**src/rtl/pipe_hazard_ctrl.sv**
```systemverilog
// Stall, flush and forwarding control for the five-stage pipeline, including
// the multi-cycle M-stage memory wait FSM and a saturating stall-cycle counter.
module pipe_hazard_ctrl #(
  parameter int unsigned MEM_LAT = 2,
  parameter int unsigned CNT_W   = 16
) (
  input  logic             clk,
  input  logic             rst,
  input  logic [3:0]       regA_D,
  input  logic [3:0]       regB_D,
  input  logic             useA_D,
  input  logic             useB_D,
  input  logic [3:0]       regA_E,
  input  logic [3:0]       regB_E,
  input  logic [3:0]       regScr_E,
  input  logic             regw_E,
  input  logic             regmem_E,
  input  logic [3:0]       regScr_M,
  input  logic             regw_M,
  input  logic             regmem_M,
  input  logic             memw_M,
  input  logic             pcload_M,
  input  logic [3:0]       regScr_W,
  input  logic             regw_W,
  output logic             stall_F,
  output logic             stall_D,
  output logic             stall_E,
  output logic             stall_M,
  output logic             flush_D,
  output logic             flush_E,
  output logic             flush_M,
  output logic             flush_W,
  output logic [1:0]       fwdA_E,
  output logic [1:0]       fwdB_E,
  output logic             mem_busy,
  output logic [CNT_W-1:0] stall_cnt
);

  typedef enum logic {StRun, StMemWait} state_e;

  localparam logic [3:0] CntLoad = 4'(MEM_LAT - 1);
  localparam logic       Multi   = (MEM_LAT > 1);

  state_e           state_q, state_d;
  logic [3:0]       cnt_q, cnt_d;
  logic [CNT_W-1:0] stall_cnt_q;
  logic             acc_m, busy, load_use;

  assign acc_m = regmem_M | memw_M;
  assign busy  = ((state_q == StRun) & acc_m & Multi) |
                 ((state_q == StMemWait) & (cnt_q > 4'd1));
  assign load_use = regmem_E & regw_E &
                    ((useA_D & (regA_D == regScr_E)) | (useB_D & (regB_D == regScr_E)));

  // A load in M has no result yet, so only ALU results are forwarded from M.
  function automatic logic [1:0] fwd_sel(input logic [3:0] src, input logic [3:0] dst_m,
                                         input logic m_ok, input logic [3:0] dst_w,
                                         input logic w_ok);
    if (m_ok && (dst_m == src)) return 2'b10;
    if (w_ok && (dst_w == src)) return 2'b01;
    return 2'b00;
  endfunction

  always_ff @(posedge clk) begin
    if (rst) begin
      state_q     <= StRun;
      cnt_q       <= 4'd0;
      stall_cnt_q <= '0;
    end else begin
      state_q <= state_d;
      cnt_q   <= cnt_d;
      if (stall_F && !(&stall_cnt_q)) stall_cnt_q <= stall_cnt_q + 1'b1;
    end
  end

  always_comb begin
    state_d = state_q;
    cnt_d   = cnt_q;
    unique case (state_q)
      StRun: begin
        if (acc_m && Multi) begin
          state_d = StMemWait;
          cnt_d   = CntLoad;
        end
      end
      StMemWait: begin
        cnt_d = cnt_q - 4'd1;
        if (cnt_q == 4'd1) state_d = StRun;
      end
      default: state_d = StRun;
    endcase
  end

  always_comb begin
    stall_F  = 1'b0;
    stall_D  = 1'b0;
    stall_E  = 1'b0;
    stall_M  = 1'b0;
    flush_D  = 1'b0;
    flush_E  = 1'b0;
    flush_M  = 1'b0;
    flush_W  = 1'b0;
    fwdA_E   = 2'b00;
    fwdB_E   = 2'b00;
    mem_busy = 1'b0;
    if (rst) begin
      flush_D = 1'b1;
      flush_E = 1'b1;
      flush_M = 1'b1;
      flush_W = 1'b1;
    end else begin
      mem_busy = busy;
      fwdA_E   = fwd_sel(regA_E, regScr_M, regw_M & ~regmem_M, regScr_W, regw_W);
      fwdB_E   = fwd_sel(regB_E, regScr_M, regw_M & ~regmem_M, regScr_W, regw_W);
      if (busy) begin
        stall_F = 1'b1;
        stall_D = 1'b1;
        stall_E = 1'b1;
        stall_M = 1'b1;
        flush_W = 1'b1;
      end else if (pcload_M) begin
        flush_D = 1'b1;
        flush_E = 1'b1;
        flush_M = 1'b1;
      end else if (load_use) begin
        stall_F = 1'b1;
        stall_D = 1'b1;
        flush_E = 1'b1;
      end
    end
  end

  assign stall_cnt = stall_cnt_q;

endmodule

```
**config.mk**
```make
export PLATFORM = asap7
export DESIGN_NAME = pipe_hazard_ctrl
export DESIGN_NICKNAME = d
export VERILOG_FILES = /design/src/rtl/pipe_hazard_ctrl.sv
export SDC_FILE = /design/constraint.sdc
export NUM_CORES = 1
export LEC_CHECK = 0
export ABC_AREA = 0
export BUFFER_PORTS_ARGS = -buffer_cell BUFx3_ASAP7_75t_R
export CORE_ASPECT_RATIO = 1.2
export CORE_MARGIN = 1
export CORE_UTILIZATION = 45
export CORNER = BC
export CTS_CLUSTER_SIZE = 10
export DETAILED_ROUTE_END_ITERATION = 6
export PLACE_DENSITY = 0.87
export SLEW_MARGIN = 20
export SYNTH_ARGS = -nofsm -noshare
export SYNTH_HDL_FRONTEND = slang
export SYNTH_SLANG_ARGS = --single-unit
```
**constraint.sdc**
```tcl
# times in ps, capacitances in fF
create_clock -name clk -period 205 [get_ports clk]
set_input_delay 10.25 -clock clk [delete_from_list [all_inputs] [get_ports clk]]
set_output_delay 10.25 -clock clk [all_outputs]
set_load 3 [all_outputs]
```
**asap7_excerpts/config.mk**
```make
# Excerpt of asap7/config.mk
# A value set with ?= is a default, which the design's own settings replace.
export DONT_USE_CELLS          = *x1p*_ASAP7* *xp*_ASAP7*
export DONT_USE_CELLS          += SDF* ICG*
export PLACE_DENSITY ?= 0.60
export MIN_ROUTING_LAYER       ?= M2
export MIN_CLK_ROUTING_LAYER   ?= M4
export MAX_ROUTING_LAYER       ?= M7
```
**asap7_excerpts/tech.lef**
```lef
# Excerpt of asap7/lef/asap7_tech_1x_201209.lef
LAYER M1
  TYPE ROUTING ;
  DIRECTION VERTICAL ;
  PITCH 0.036 ;
  WIDTH 0.018 ;
END M1
LAYER M2
  TYPE ROUTING ;
  DIRECTION HORIZONTAL ;
  WIDTH 0.018 ;
  PITCH 0.045 0.036 ;
END M2
LAYER M3
  TYPE ROUTING ;
  DIRECTION VERTICAL ;
  PITCH 0.036 ;
  WIDTH 0.018 ;
END M3
LAYER M4
  TYPE ROUTING ;
  DIRECTION HORIZONTAL ;
  PITCH 0.048 ;
  WIDTH 0.024 ;
END M4
LAYER M5
  TYPE ROUTING ;
  DIRECTION VERTICAL ;
  PITCH 0.048 ;
  WIDTH 0.024 ;
END M5
LAYER M6
  TYPE ROUTING ;
  DIRECTION HORIZONTAL ;
  PITCH 0.064 ;
  WIDTH 0.032 ;
END M6
LAYER M7
  TYPE ROUTING ;
  DIRECTION VERTICAL ;
  PITCH 0.064 ;
  WIDTH 0.032 ;
  TYPE ROUTING ;
  DIRECTION VERTICAL ;
END M7
# Excerpt of asap7/lef/asap7sc7p5t_28_R_1x_220121a.lef
SITE asap7sc7p5t
  CLASS CORE ;
  SIZE 0.054 BY 0.270 ;
END asap7sc7p5t
```
**asap7_excerpts/setRC.tcl**
```tcl
# Excerpt of asap7/setRC.tcl
# kohm/um and fF/um, for estimates until the routed wires are extracted.
set_layer_rc -layer M2 -resistance 4.62311E-02 -capacitance 1.84542E-01
set_layer_rc -layer M3 -resistance 3.63251E-02 -capacitance 1.53955E-01
set_layer_rc -layer M4 -resistance 2.03083E-02 -capacitance 1.89434E-01
set_layer_rc -layer M5 -resistance 1.93005E-02 -capacitance 1.71593E-01
set_layer_rc -layer M6 -resistance 1.18619E-02 -capacitance 1.76146E-01
set_layer_rc -layer M7 -resistance 1.25311E-02 -capacitance 1.47030E-01
set_wire_rc -signal -resistance 3.23151E-02 -capacitance 1.73323E-01
set_wire_rc -clock -resistance 5.13971E-02 -capacitance 1.44549E-01
```
**asap7_excerpts/cells.lib**
```liberty
/* An excerpt, not the whole library; the values are those that the flow read. It holds, for a
   selection of cell families, the type with the most instances after synthesis of run 1. It also
   covers part of the worst setup path after synthesis of run 1. Delay tables are given for some
   arcs of that path, cut to the rows and columns near its slews and loads. Of an arc's conditions,
   only those that set its delay on the path are kept. Units and nominal conditions, the same in
   each file, are given once. Everything else is left out. */
/* asap7/lib/NLDM/asap7sc7p5t_INVBUF_RVT_FF_nldm_220122.lib.gz */
library (asap7sc7p5t_INVBUF_RVT_FF_nldm_211120) {
  delay_model : table_lookup;
  capacitive_load_unit (1,ff);
  leakage_power_unit : "1pW";
  time_unit : "1ps";
  voltage_unit : "1V";
  nom_temperature : 0;
  nom_voltage : 0.77;
  operating_conditions (PVT_0P77V_0C) {
    process : 1;
    temperature : 0;
    voltage : 0.77;
  }
  lu_table_template (delay_template_7x7_x1) {
    variable_1 : input_net_transition;
    variable_2 : total_output_net_capacitance;
  }
  cell (BUFx12f_ASAP7_75t_R) {
    area : 0.26244;
    pin (Y) {
      direction : output;
      function : "A";
      timing () {
        related_pin : "A";
        timing_sense : positive_unate;
        timing_type : combinational;
        cell_fall (delay_template_7x7_x1) {
          index_1 ("10, 20, 40");
          index_2 ("5.76, 11.52");
          values ( \
            "13.8548, 15.603", \
            "16.8647, 18.6264", \
            "21.2243, 23.0763" \
          );
        }
      }
    }
    pin (A) {
      direction : input;
      capacitance : 2.60175;
      rise_capacitance : 2.60175;
      fall_capacitance : 2.59691;
    }
  }
  cell (INVx1_ASAP7_75t_R) {
    area : 0.04374;
    leakage_power () {
      value : 32.6162;
    }
    pin (Y) {
      direction : output;
      function : "!A";
    }
    pin (A) {
      direction : input;
      capacitance : 0.683716;
      rise_capacitance : 0.683678;
      fall_capacitance : 0.683716;
    }
  }
}
/* asap7/lib/NLDM/asap7sc7p5t_OA_RVT_FF_nldm_211120.lib.gz */
library (asap7sc7p5t_OA_RVT_FF_nldm_211120) {
  lu_table_template (delay_template_7x7_x1) {
    variable_1 : input_net_transition;
    variable_2 : total_output_net_capacitance;
  }
  cell (OA21x2_ASAP7_75t_R) {
    area : 0.10206;
    pin (Y) {
      direction : output;
      function : "(A1 * B) + (A2 * B)";
      timing () {
        related_pin : "B";
        timing_sense : positive_unate;
        timing_type : combinational;
        when : "(A1 * !A2)";
        cell_fall (delay_template_7x7_x1) {
          index_1 ("5, 10, 20");
          index_2 ("5.76, 11.52");
          values ( \
            "18.3546, 25.2463", \
            "20.017, 26.9148", \
            "23.1649, 30.0666" \
          );
        }
      }
    }
    pin (A1) {
      direction : input;
      capacitance : 0.618357;
      rise_capacitance : 0.61012;
      fall_capacitance : 0.618357;
    }
    pin (A2) {
      direction : input;
      capacitance : 0.64849;
      rise_capacitance : 0.64849;
      fall_capacitance : 0.648421;
    }
    pin (B) {
      direction : input;
      capacitance : 0.636321;
      rise_capacitance : 0.636321;
      fall_capacitance : 0.629252;
    }
  }
}
/* asap7/lib/NLDM/asap7sc7p5t_SIMPLE_RVT_FF_nldm_211120.lib.gz */
library (asap7sc7p5t_SIMPLE_RVT_FF_nldm_250407) {
  lu_table_template (delay_template_7x7) {
    variable_1 : input_net_transition;
    variable_2 : total_output_net_capacitance;
  }
  cell (AND3x2_ASAP7_75t_R) {
    area : 0.10206;
    pin (Y) {
      direction : output;
      function : "(A * B * C)";
      timing () {
        related_pin : "B";
        timing_sense : positive_unate;
        timing_type : combinational;
        cell_rise (delay_template_7x7) {
          index_1 ("5, 10, 20, 40");
          index_2 ("1.44, 2.88");
          values ( \
            "20.4906, 23.4198", \
            "21.4611, 24.3906", \
            "23.4622, 26.3911", \
            "26.777, 29.763" \
          );
        }
      }
    }
    pin (A) {
      direction : input;
      capacitance : 0.654126;
      rise_capacitance : 0.653265;
      fall_capacitance : 0.654126;
    }
    pin (B) {
      direction : input;
      capacitance : 0.612335;
      rise_capacitance : 0.612335;
      fall_capacitance : 0.60135;
    }
    pin (C) {
      direction : input;
      capacitance : 0.645518;
      rise_capacitance : 0.645518;
      fall_capacitance : 0.633676;
    }
  }
  cell (OR3x1_ASAP7_75t_R) {
    area : 0.08748;
    pin (Y) {
      direction : output;
      function : "(A) + (B) + (C)";
      timing () {
        related_pin : "B";
        timing_sense : positive_unate;
        timing_type : combinational;
        cell_fall (delay_template_7x7) {
          index_1 ("5, 10");
          index_2 ("1.44, 2.88");
          values ( \
            "21.7814, 26.0397", \
            "22.8326, 27.0857" \
          );
        }
      }
    }
    pin (A) {
      direction : input;
      capacitance : 0.653695;
      rise_capacitance : 0.653695;
      fall_capacitance : 0.652467;
    }
    pin (B) {
      direction : input;
      capacitance : 0.613187;
      rise_capacitance : 0.60146;
      fall_capacitance : 0.613187;
    }
    pin (C) {
      direction : input;
      capacitance : 0.646268;
      rise_capacitance : 0.633163;
      fall_capacitance : 0.646268;
    }
  }
  cell (XNOR2x2_ASAP7_75t_R) {
    area : 0.16038;
    cell_leakage_power : 154.365;
    leakage_power () {
      value : 154.365;
    }
    pin (Y) {
      direction : output;
      function : "(A * B) + (!A * !B)";
    }
    pin (A) {
      direction : input;
      capacitance : 1.08224;
      rise_capacitance : 1.07583;
      fall_capacitance : 1.08224;
    }
    pin (B) {
      direction : input;
      capacitance : 1.01434;
      rise_capacitance : 1.01434;
      fall_capacitance : 0.918217;
    }
  }
}
/* asap7/lib/NLDM/asap7sc7p5t_SEQ_RVT_FF_nldm_220123.lib */
library (asap7sc7p5t_SEQ_RVT_FF_nldm_220123) {
  lu_table_template (delay_template_7x7) {
    variable_1 : input_net_transition;
    variable_2 : total_output_net_capacitance;
  }
  cell (DFFHQNx1_ASAP7_75t_R) {
    area : 0.2916;
    leakage_power () {
      value : 150.698;
    }
    pin (QN) {
      direction : output;
      function : "IQN";
      timing () {
        related_pin : "CLK";
        timing_sense : non_unate;
        timing_type : rising_edge;
        cell_fall (delay_template_7x7) {
          index_1 ("5, 10");
          index_2 ("1.44, 2.88, 5.76, 11.52");
          values ( \
            "35.789, 41.5655, 50.4255, 65.2031", \
            "37.3171, 43.095, 51.954, 66.7169" \
          );
        }
      }
    }
    pin (CLK) {
      direction : input;
      capacitance : 0.52201;
      rise_capacitance : 0.517449;
      fall_capacitance : 0.52201;
    }
    pin (D) {
      direction : input;
      capacitance : 0.62135;
      rise_capacitance : 0.62135;
      fall_capacitance : 0.619256;
    }
    ff (IQN,IQNN) {
      clocked_on : "CLK";
      next_state : "!D";
    }
  }
}
```
Use of the excerpt's cells after synthesis of run 1 --
Cells by type:
- INVx1 | number 26, area 1.137 µm²
- DFFHQNx1 | number 21, area 6.124 µm²
- XNOR2x2 | number 17, area 2.726 µm²
- OR3x1 | number 7, area 0.612 µm²
- OA21x2 | number 3, area 0.306 µm²
- AND3x2 | number 2, area 0.204 µm²
- BUFx12f | number 1, area 0.262 µm²
- types not in the excerpt (24) | number 102, area 10.789 µm²
- all cells | number 179, area 22.162 µm²

Slew, load and delay along the worst setup path after synthesis of run 1 --
No wires, ideal clock.
Start of the path: path kind register to register, clock arrival at the launching flip-flop 0.0 ps
Arcs:
- DFFHQNx1 | arc CLK -> QN, edge in and out rise -> fall, slew at the input 0.0 ps, fanout 4, output load 2.94 fF, arc delay 40.2 ps
- OR5x1 | arc E -> Y, edge in and out fall -> fall, slew at the input 25.0 ps, fanout 3, output load 2.43 fF, arc delay 41.1 ps
- OR3x1 | arc C -> Y, edge in and out fall -> fall, slew at the input 20.4 ps, fanout 1, output load 1.33 fF, arc delay 24.6 ps
- BUFx6f | arc A -> Y, edge in and out fall -> fall, slew at the input 11.7 ps, fanout 6, output load 5.90 fF, arc delay 15.6 ps
- OR3x1 | arc B -> Y, edge in and out fall -> fall, slew at the input 8.5 ps, fanout 3, output load 1.50 fF, arc delay 22.7 ps
- OA21x2 | arc B -> Y, edge in and out fall -> fall, slew at the input 12.5 ps, fanout 7, output load 6.78 fF, arc delay 22.0 ps
- BUFx12f | arc A -> Y, edge in and out fall -> fall, slew at the input 21.1 ps, fanout 10, output load 10.44 fF, arc delay 18.5 ps
- NAND2x1 | arc A -> Y, edge in and out fall -> rise, slew at the input 9.2 ps, fanout 2, output load 1.70 fF, arc delay 11.8 ps
- AND3x2 | arc B -> Y, edge in and out rise -> rise, slew at the input 15.6 ps, fanout 1, output load 0.62 fF, arc delay 20.9 ps
End of the path: arrival 217.5 ps, required time 189.8 ps, setup slack -27.7 ps

==> results_dict.tcl, run 1 <==
set metrics [dict create \
    synthCells 179 \
    rows 28 \
    syn_area_um2 22.2 \
    start_kind "register" \
    synth_xor_area_frac 0.181 \
    hp-class "primary input to register" \
    post-place-ws_ps -16.9 \
    rr_worst_depth 7 \
    clockPowerShare 0.193 \
    synth_area_leaders "DFFHQNx1 28%, XNOR2x2 12%, AND3x1 5.9%" \
    register_area_um2 6.12 \
    finalCritPeriodShare 1.04 \
    track_usage 0.0795 \
    crit_path_max_fanout 7 \
    place_congestion 0.506 \
    period_minus_slack_ps 213 \
    pwr-share-comb 0.385 \
    diodes 0 \
    power_density_mw_per_mm2 12100 \
    die_x_um 8.41 \
    synth_seq_cells 21 \
    crit_type "register to register" \
    finalClockSkew_ps 2.59 \
    multiInputGateArea_um2 14.1 \
    crit_required_ps 233 \
    finalHoldViolCount 0 \
    numCtsBuffers 3 \
    wl_m4_um 69 \
    vias_per_cell 5.72 \
    max_cap_viol_count 0 \
    finalMaxSlewViolations 0 \
    worst_r2r_endpoint "stall_cnt[5]" \
    grt_pass1_wl_um 809 \
    seqPwrFrac 0.422 \
    drtIter0Drc 8 \
    wl_m2_um 145 \
    finalSetupViolCount 8 \
    core_um2 48.2 \
    wirelength_um 488 \
    tritoncts "built" \
    holdCritStartpoint "rst" \
    ys_seq_area_frac 0.276 \
    syn_nets 218 \
    cts_hold_buf 0 \
    synth.largest_area_cell "DFFHQNx1" \
    grt_max_degree 16 \
    clock_latency_ps 35 \
    final_layout_size_suffix_gt1_frac 0.562 \
    cts_sinks 21 \
    grt_overflow 0 \
    synth-simple-area-share 0.279 \
    yosysWarnings 1 \
    tns_ps -32.5 \
    die_area_um2 81.4 \
    m3WireLength_um 247 \
    fmax_mhz 4700 \
    synth_cell_types 31 \
    synth-compound-area-share 0.169 \
    max_slew.worst_pin.slew_ps 41.5 \
    whs_endpoint "cnt_q[2]" \
    status "finished with violations" \
    maxSlewHeadroom 0.870 \
    final_nets 314 \
    peakVddDrop_mv 2.64 \
    drt_pass1_iterations 4 \
    clockBufferDepth 2 \
    fillers 239 \
    wl_per_cell_um 1.48 \
    pin_count 68 \
    synth.avg_cell_area_um2 0.124 \
    synth_top_area_frac 0.276 \
    clkTransAtPathRegs_ps 26 \
    grt_pass1_vias 1949 \
    setup_slack_ps -7.76 \
    numPortBuffers 67 \
    intPower_uw 274 \
    synthAdderAreaFrac 0 \
    violations "setup timing" \
    clockRootBuffer "BUFx2" \
    dpl.hpwl_um 416 \
    htreeDepth 1 \
    synth_comb_area_leader "simple AND/OR/NAND/NOR gates" \
    rr_startpoint "stall_cnt[10]" \
    rsz0062_at_grt "true" \
    drc_errors 0 \
    start_util 0.460 \
    hold_depth 3 \
    vias 1887 \
    regToRegSetupSlack_ps -8 \
    switching_power_uw 113 \
    areaGrowthSynthToFinish_pct 44.5 \
    fp.dieH_um 9.69 \
    switching_share 0.292 \
    ant_nets 0 \
    leakage_uw 0.0238 \
    end_kind "register" \
    cp_data_arrival_time_ps 241 \
]
## worst max path at each step
stage	start	end	slack, ps	cells past startpoint
floorplan	stall_cnt[1]	stall_cnt[13]	-24	8
global placement	stall_cnt[9]	stall_cnt[5]	-14	7
detailed placement	stall_cnt[9]	stall_cnt[5]	-17	7
CTS	stall_cnt[10]	stall_cnt[5]	-8	7
global route	stall_cnt[10]	stall_cnt[5]	-13	7
finish	stall_cnt[10]	stall_cnt[5]	-8	7
## Yosys cell counts (all sizes together)
| cell type | instances |
|---|---|
| BUF | 9 |
| XOR2 | 8 |
| NAND2 | 8 |
| OAI22 | 1 |
| OAI21 | 1 |
| AOI221 | 1 |
| AOI211 | 1 |
| AND2 | 6 |
| OA21 | 3 |
| OA211 | 6 |
| DFFHQN | 21 |
| INV | 26 |
| AO21 | 13 |
| OR3 | 7 |
| OR5 | 3 |
| XNOR2 | 17 |
| AND5 | 3 |
| OA22 | 1 |
| AND3 | 17 |
| OR4 | 2 |
| NAND3 | 2 |
| AO32 | 2 |
| NOR2 | 12 |
| AOI21 | 5 |
| NOR3 | 1 |
| OR2 | 3 |
## area by class of cell
cell class,instances,area share
Clock buffer,4,0.00910
Inverter,26,0.0360
Multi-Input combinational cell,124,0.441
Sequential cell,21,0.191
Tap cell,56,0.0510
Timing Repair Buffer,99,0.272
## cell families (layout without fill, tap and decap cells)
group                  Yosys count  in the layout
AO/OA/AOI/OAI                   34             35
flip-flops                      21             21
AND/OR/NAND/NOR                 64             64
buffers and inverters           35            129
XOR/XNOR                        25             25
## sequential cells by signal, summed over array words and instances (netlist names)
name	flops
stall_cnt	16
state_q	1
cnt_q	4
## worst max-delay path, stage by stage, from the launching register on
cell	delay (ps)
DFFHQNx1	41
OR4x1	31
OR5x1	31
OR3x1	28
OA21x2	27
BUFx3	20
NAND2x1	7
AND3x1	18
## power by group through the flow
stage / logic, uW / registers (uW) / clock network, uW
after CTS: 149 / 164 / 75.6
final: 149 / 164 / 74.9
after floorplan: 92.4 / 172 / 0
after global routing: 155 / 164 / 79.1
after global placement: 144 / 170 / 0
after detailed placement: 145 / 170 / 0
## per-stage QoR
step                 util  hold WS [ps]  std cells  power [uW]  instance area [um2]
detailed placement  0.644          39.9        319         315                 31.0
global route        0.665          2.94        330         398                 32.0
global placement    0.644          40.1        319         314                 31.0
floorplan               -          15.1        179         264                 22.2
finish              0.665          4.01        330         388                 32.0
CTS                 0.660          1.64        327         389                 31.8
## per-layer routing
metal | global-route usage | part of all wire
M7 | 0 | 0
M6 | 0 | 0
M5 | 0.0388 | 0.055
M4 | 0.0464 | 0.14
M3 | 0.173 | 0.51
M2 | 0.129 | 0.30
## placed cells by master (no fill, tap or decap), types with 2 or more instances in the layout
cell / count
AND2x2: 6
AND3x1: 14
AND3x2: 3
AND5x1: 3
AO21x1: 13
AO32x1: 2
AOI21x1: 5
BUFx2: 4
BUFx3: 98
DFFHQNx1: 21
INVx1: 25
NAND2x1: 7
NOR2x1: 12
OA211x2: 6
OA21x2: 4
OR2x2: 3
OR3x1: 7
OR4x1: 2
OR5x1: 3
XNOR2x2: 17
XOR2x2: 8
## what timing repair did
| item | CTS | global route |
|---|---|---|
| pin swaps | 6 | 6 |
| setup endpoints to repair | 13 | 14 |
| setup buffers | 3 | 3 |
| cloned | 1 | 0 |
| resized for setup | 3 | 0 |
Note: power is estimated with default switching activity, not from simulation.
==> run 2: changes to the inputs <==
BUFFER_PORTS_ARGS = not set   (was -buffer_cell BUFx3_ASAP7_75t_R)
CORE_UTILIZATION = 56   (was 45)
DONT_BUFFER_PORTS = 1   (was not set)
PLACE_DENSITY = 0.86   (was 0.87)
==> run 2 against run 1 <==
  * The run still ends with setup timing unresolved
  * Final area is 13% lower
  * Clock power is 40% higher
  * Count of clock-buffer cells in the layout stayed put
  * Non-clock buffer count is 53 lower
  * Routed wire length is 7.6% higher
  * Sequential power hardly changed
==> results_dict.tcl, run 2 (synthesized netlist as in run 1, its figures left out) <==
set metrics [dict create \
    crit_slowest_cell "DFFHQNx1" \
    start_kind "register" \
    grt_overflow 0 \
    tritoncts "built" \
    rows 25 \
    ant_nets 0 \
    violations "setup timing" \
    final_layout_size_suffix_gt1_frac 0.464 \
    place_congestion 0.532 \
    max_cap_viol_count 0 \
    layout_commonest_cell "BUFx3" \
    areaGrowthSynthToFinish_pct 25.3 \
    die_area_um2 68.8 \
    peakVddDrop_mv 8.81 \
    numPortBuffers 0 \
    finalSetupViolCount 15 \
    tns_ps -91.6 \
    finalHoldViolCount 0 \
    finalClockSkew_ps 3.73 \
    finalMaxSlewViolations 0 \
    rsz0062_at_grt "true" \
    fillers 189 \
    clockBufferDepth 2 \
    htreeDepth 1 \
    drc_errors 0 \
    final_area_um2 27.8 \
    core_um2 38.3 \
    pin_count 68 \
    instances_no_fill 270 \
    diodes 0 \
    wl_m2_um 142 \
    crit_path_max_fanout 3 \
    max_slew.worst_pin.slew_ps 48.3 \
    clockRootBuffer "BUFx2" \
    crit_required_ps 233 \
    cp_data_arrival_time_ps 249 \
    crit_type "register to register" \
    grt_pass1_vias 1769 \
    end_kind "register" \
    status "finished with violations" \
    die_x_um 7.74 \
    startpoint "stall_cnt[9]" \
    m3WireLength_um 282 \
    critPathMaxStageDelay_ps 43 \
    grt_max_degree 16 \
    crit_family "simple AND/OR/NAND/NOR gates" \
    drt_pass1_iterations 4 \
    setup_slack_ps -15.4 \
    finalCritPeriodShare 1.07 \
    grt_pass1_wl_um 809 \
    dpl.hpwl_um 408 \
    power_density_mw_per_mm2 14400 \
    numCtsBuffers 3 \
    wl_m4_um 59 \
    wl_per_cell_um 1.94 \
    post-place-ws_ps -16.8 \
    track_usage 0.0934 \
    power_uw 399 \
    maxSlewHeadroom 0.849 \
    holdCritStartpoint "rst" \
    rr_startpoint "stall_cnt[9]" \
    wirelength_um 525 \
    vias 1726 \
    path_cells "OR4x1, OR5x1, OR3x1, BUFx3, OA211x2, XNOR2x2, AND2x2" \
    vias_per_cell 6.39 \
    placed_cell_area_um2 25.1 \
    drtIter0Drc 33 \
    worst-path-buf-inv 1 \
    dp.cells 247 \
    fmax_mhz 4540 \
    final_nets 260 \
    clock_latency_ps 36 \
    largest_reg_flops 16 \
    period_minus_slack_ps 220 \
    cts_sinks 21 \
    start_util 0.579 \
    layout_common_cells "35 x BUFx3, 25 x INVx1, 21 x DFFHQNx1, 17 x XNOR2x2, 15 x AND3x1" \
    hp-class "primary input to register" \
    clkTransAtPathRegs_ps 29 \
    fp.dieH_um 8.89 \
    leakage_uw 0.0203 \
]
[run 2: area by class of cell]
type / count / area [um2] / share of cell area
inverter: 26 / 1.15 / 0.0415
timing repair buffer: 46 / 4.42 / 0.159
sequential: 21 / 6.12 / 0.220
tap: 50 / 1.46 / 0.0525
clock buffer: 4 / 0.452 / 0.0163
multi-input combinational: 123 / 14.2 / 0.510
[run 2: repair_timing]
item	CTS	global route
setup buffers	7	8
setup endpoints to repair	16	19
gates resized for setup	6	7
hold buffers	3	0
pin swaps	3	18
cloned	1	0
endpoints found under the hold margin	8	0
[run 2: routing by layer]
metal | GRT usage | share of wire | vias to the layer above
M1 | - | - | 680
M2 | 0.148 | 0.27 | 882
M3 | 0.211 | 0.54 | 126
M4 | 0.0408 | 0.11 | 38
M5 | 0.0510 | 0.078 | 0
M6 | 0 | 0 | 0
M7 | 0 | 0 | -
[run 2: worst paths after layout]
check	end	slack (ps)	depth (start not counted)
max	stall_cnt[1]	-15	7
min reg2reg	stall_cnt[12]	41	1
max reg2reg	stall_cnt[1]	-15	7
min	stall_cnt[11]	0.4	3
[run 2: where the power goes]
part,switching [uW],total [uW],internal (uW)
sequential,4.22,164,160
combinational,54.2,130,76.2
clock,51.8,105,53.0
total,110,399,289
[run 2: metrics by stage]
step / utilization / hold WS, ps
final: 0.726 / 0.421
after global routing: 0.726 / 0.324
after detailed placement: 0.655 / 7.48
after global placement: 0.655 / 7.17
after floorplan: - / 15.1
after CTS: 0.701 / 0.147
[run 2: tightest hold or removal path: stages]
cell,delay (ps)
INVx1,5
BUFx3,19
AND3x2,15
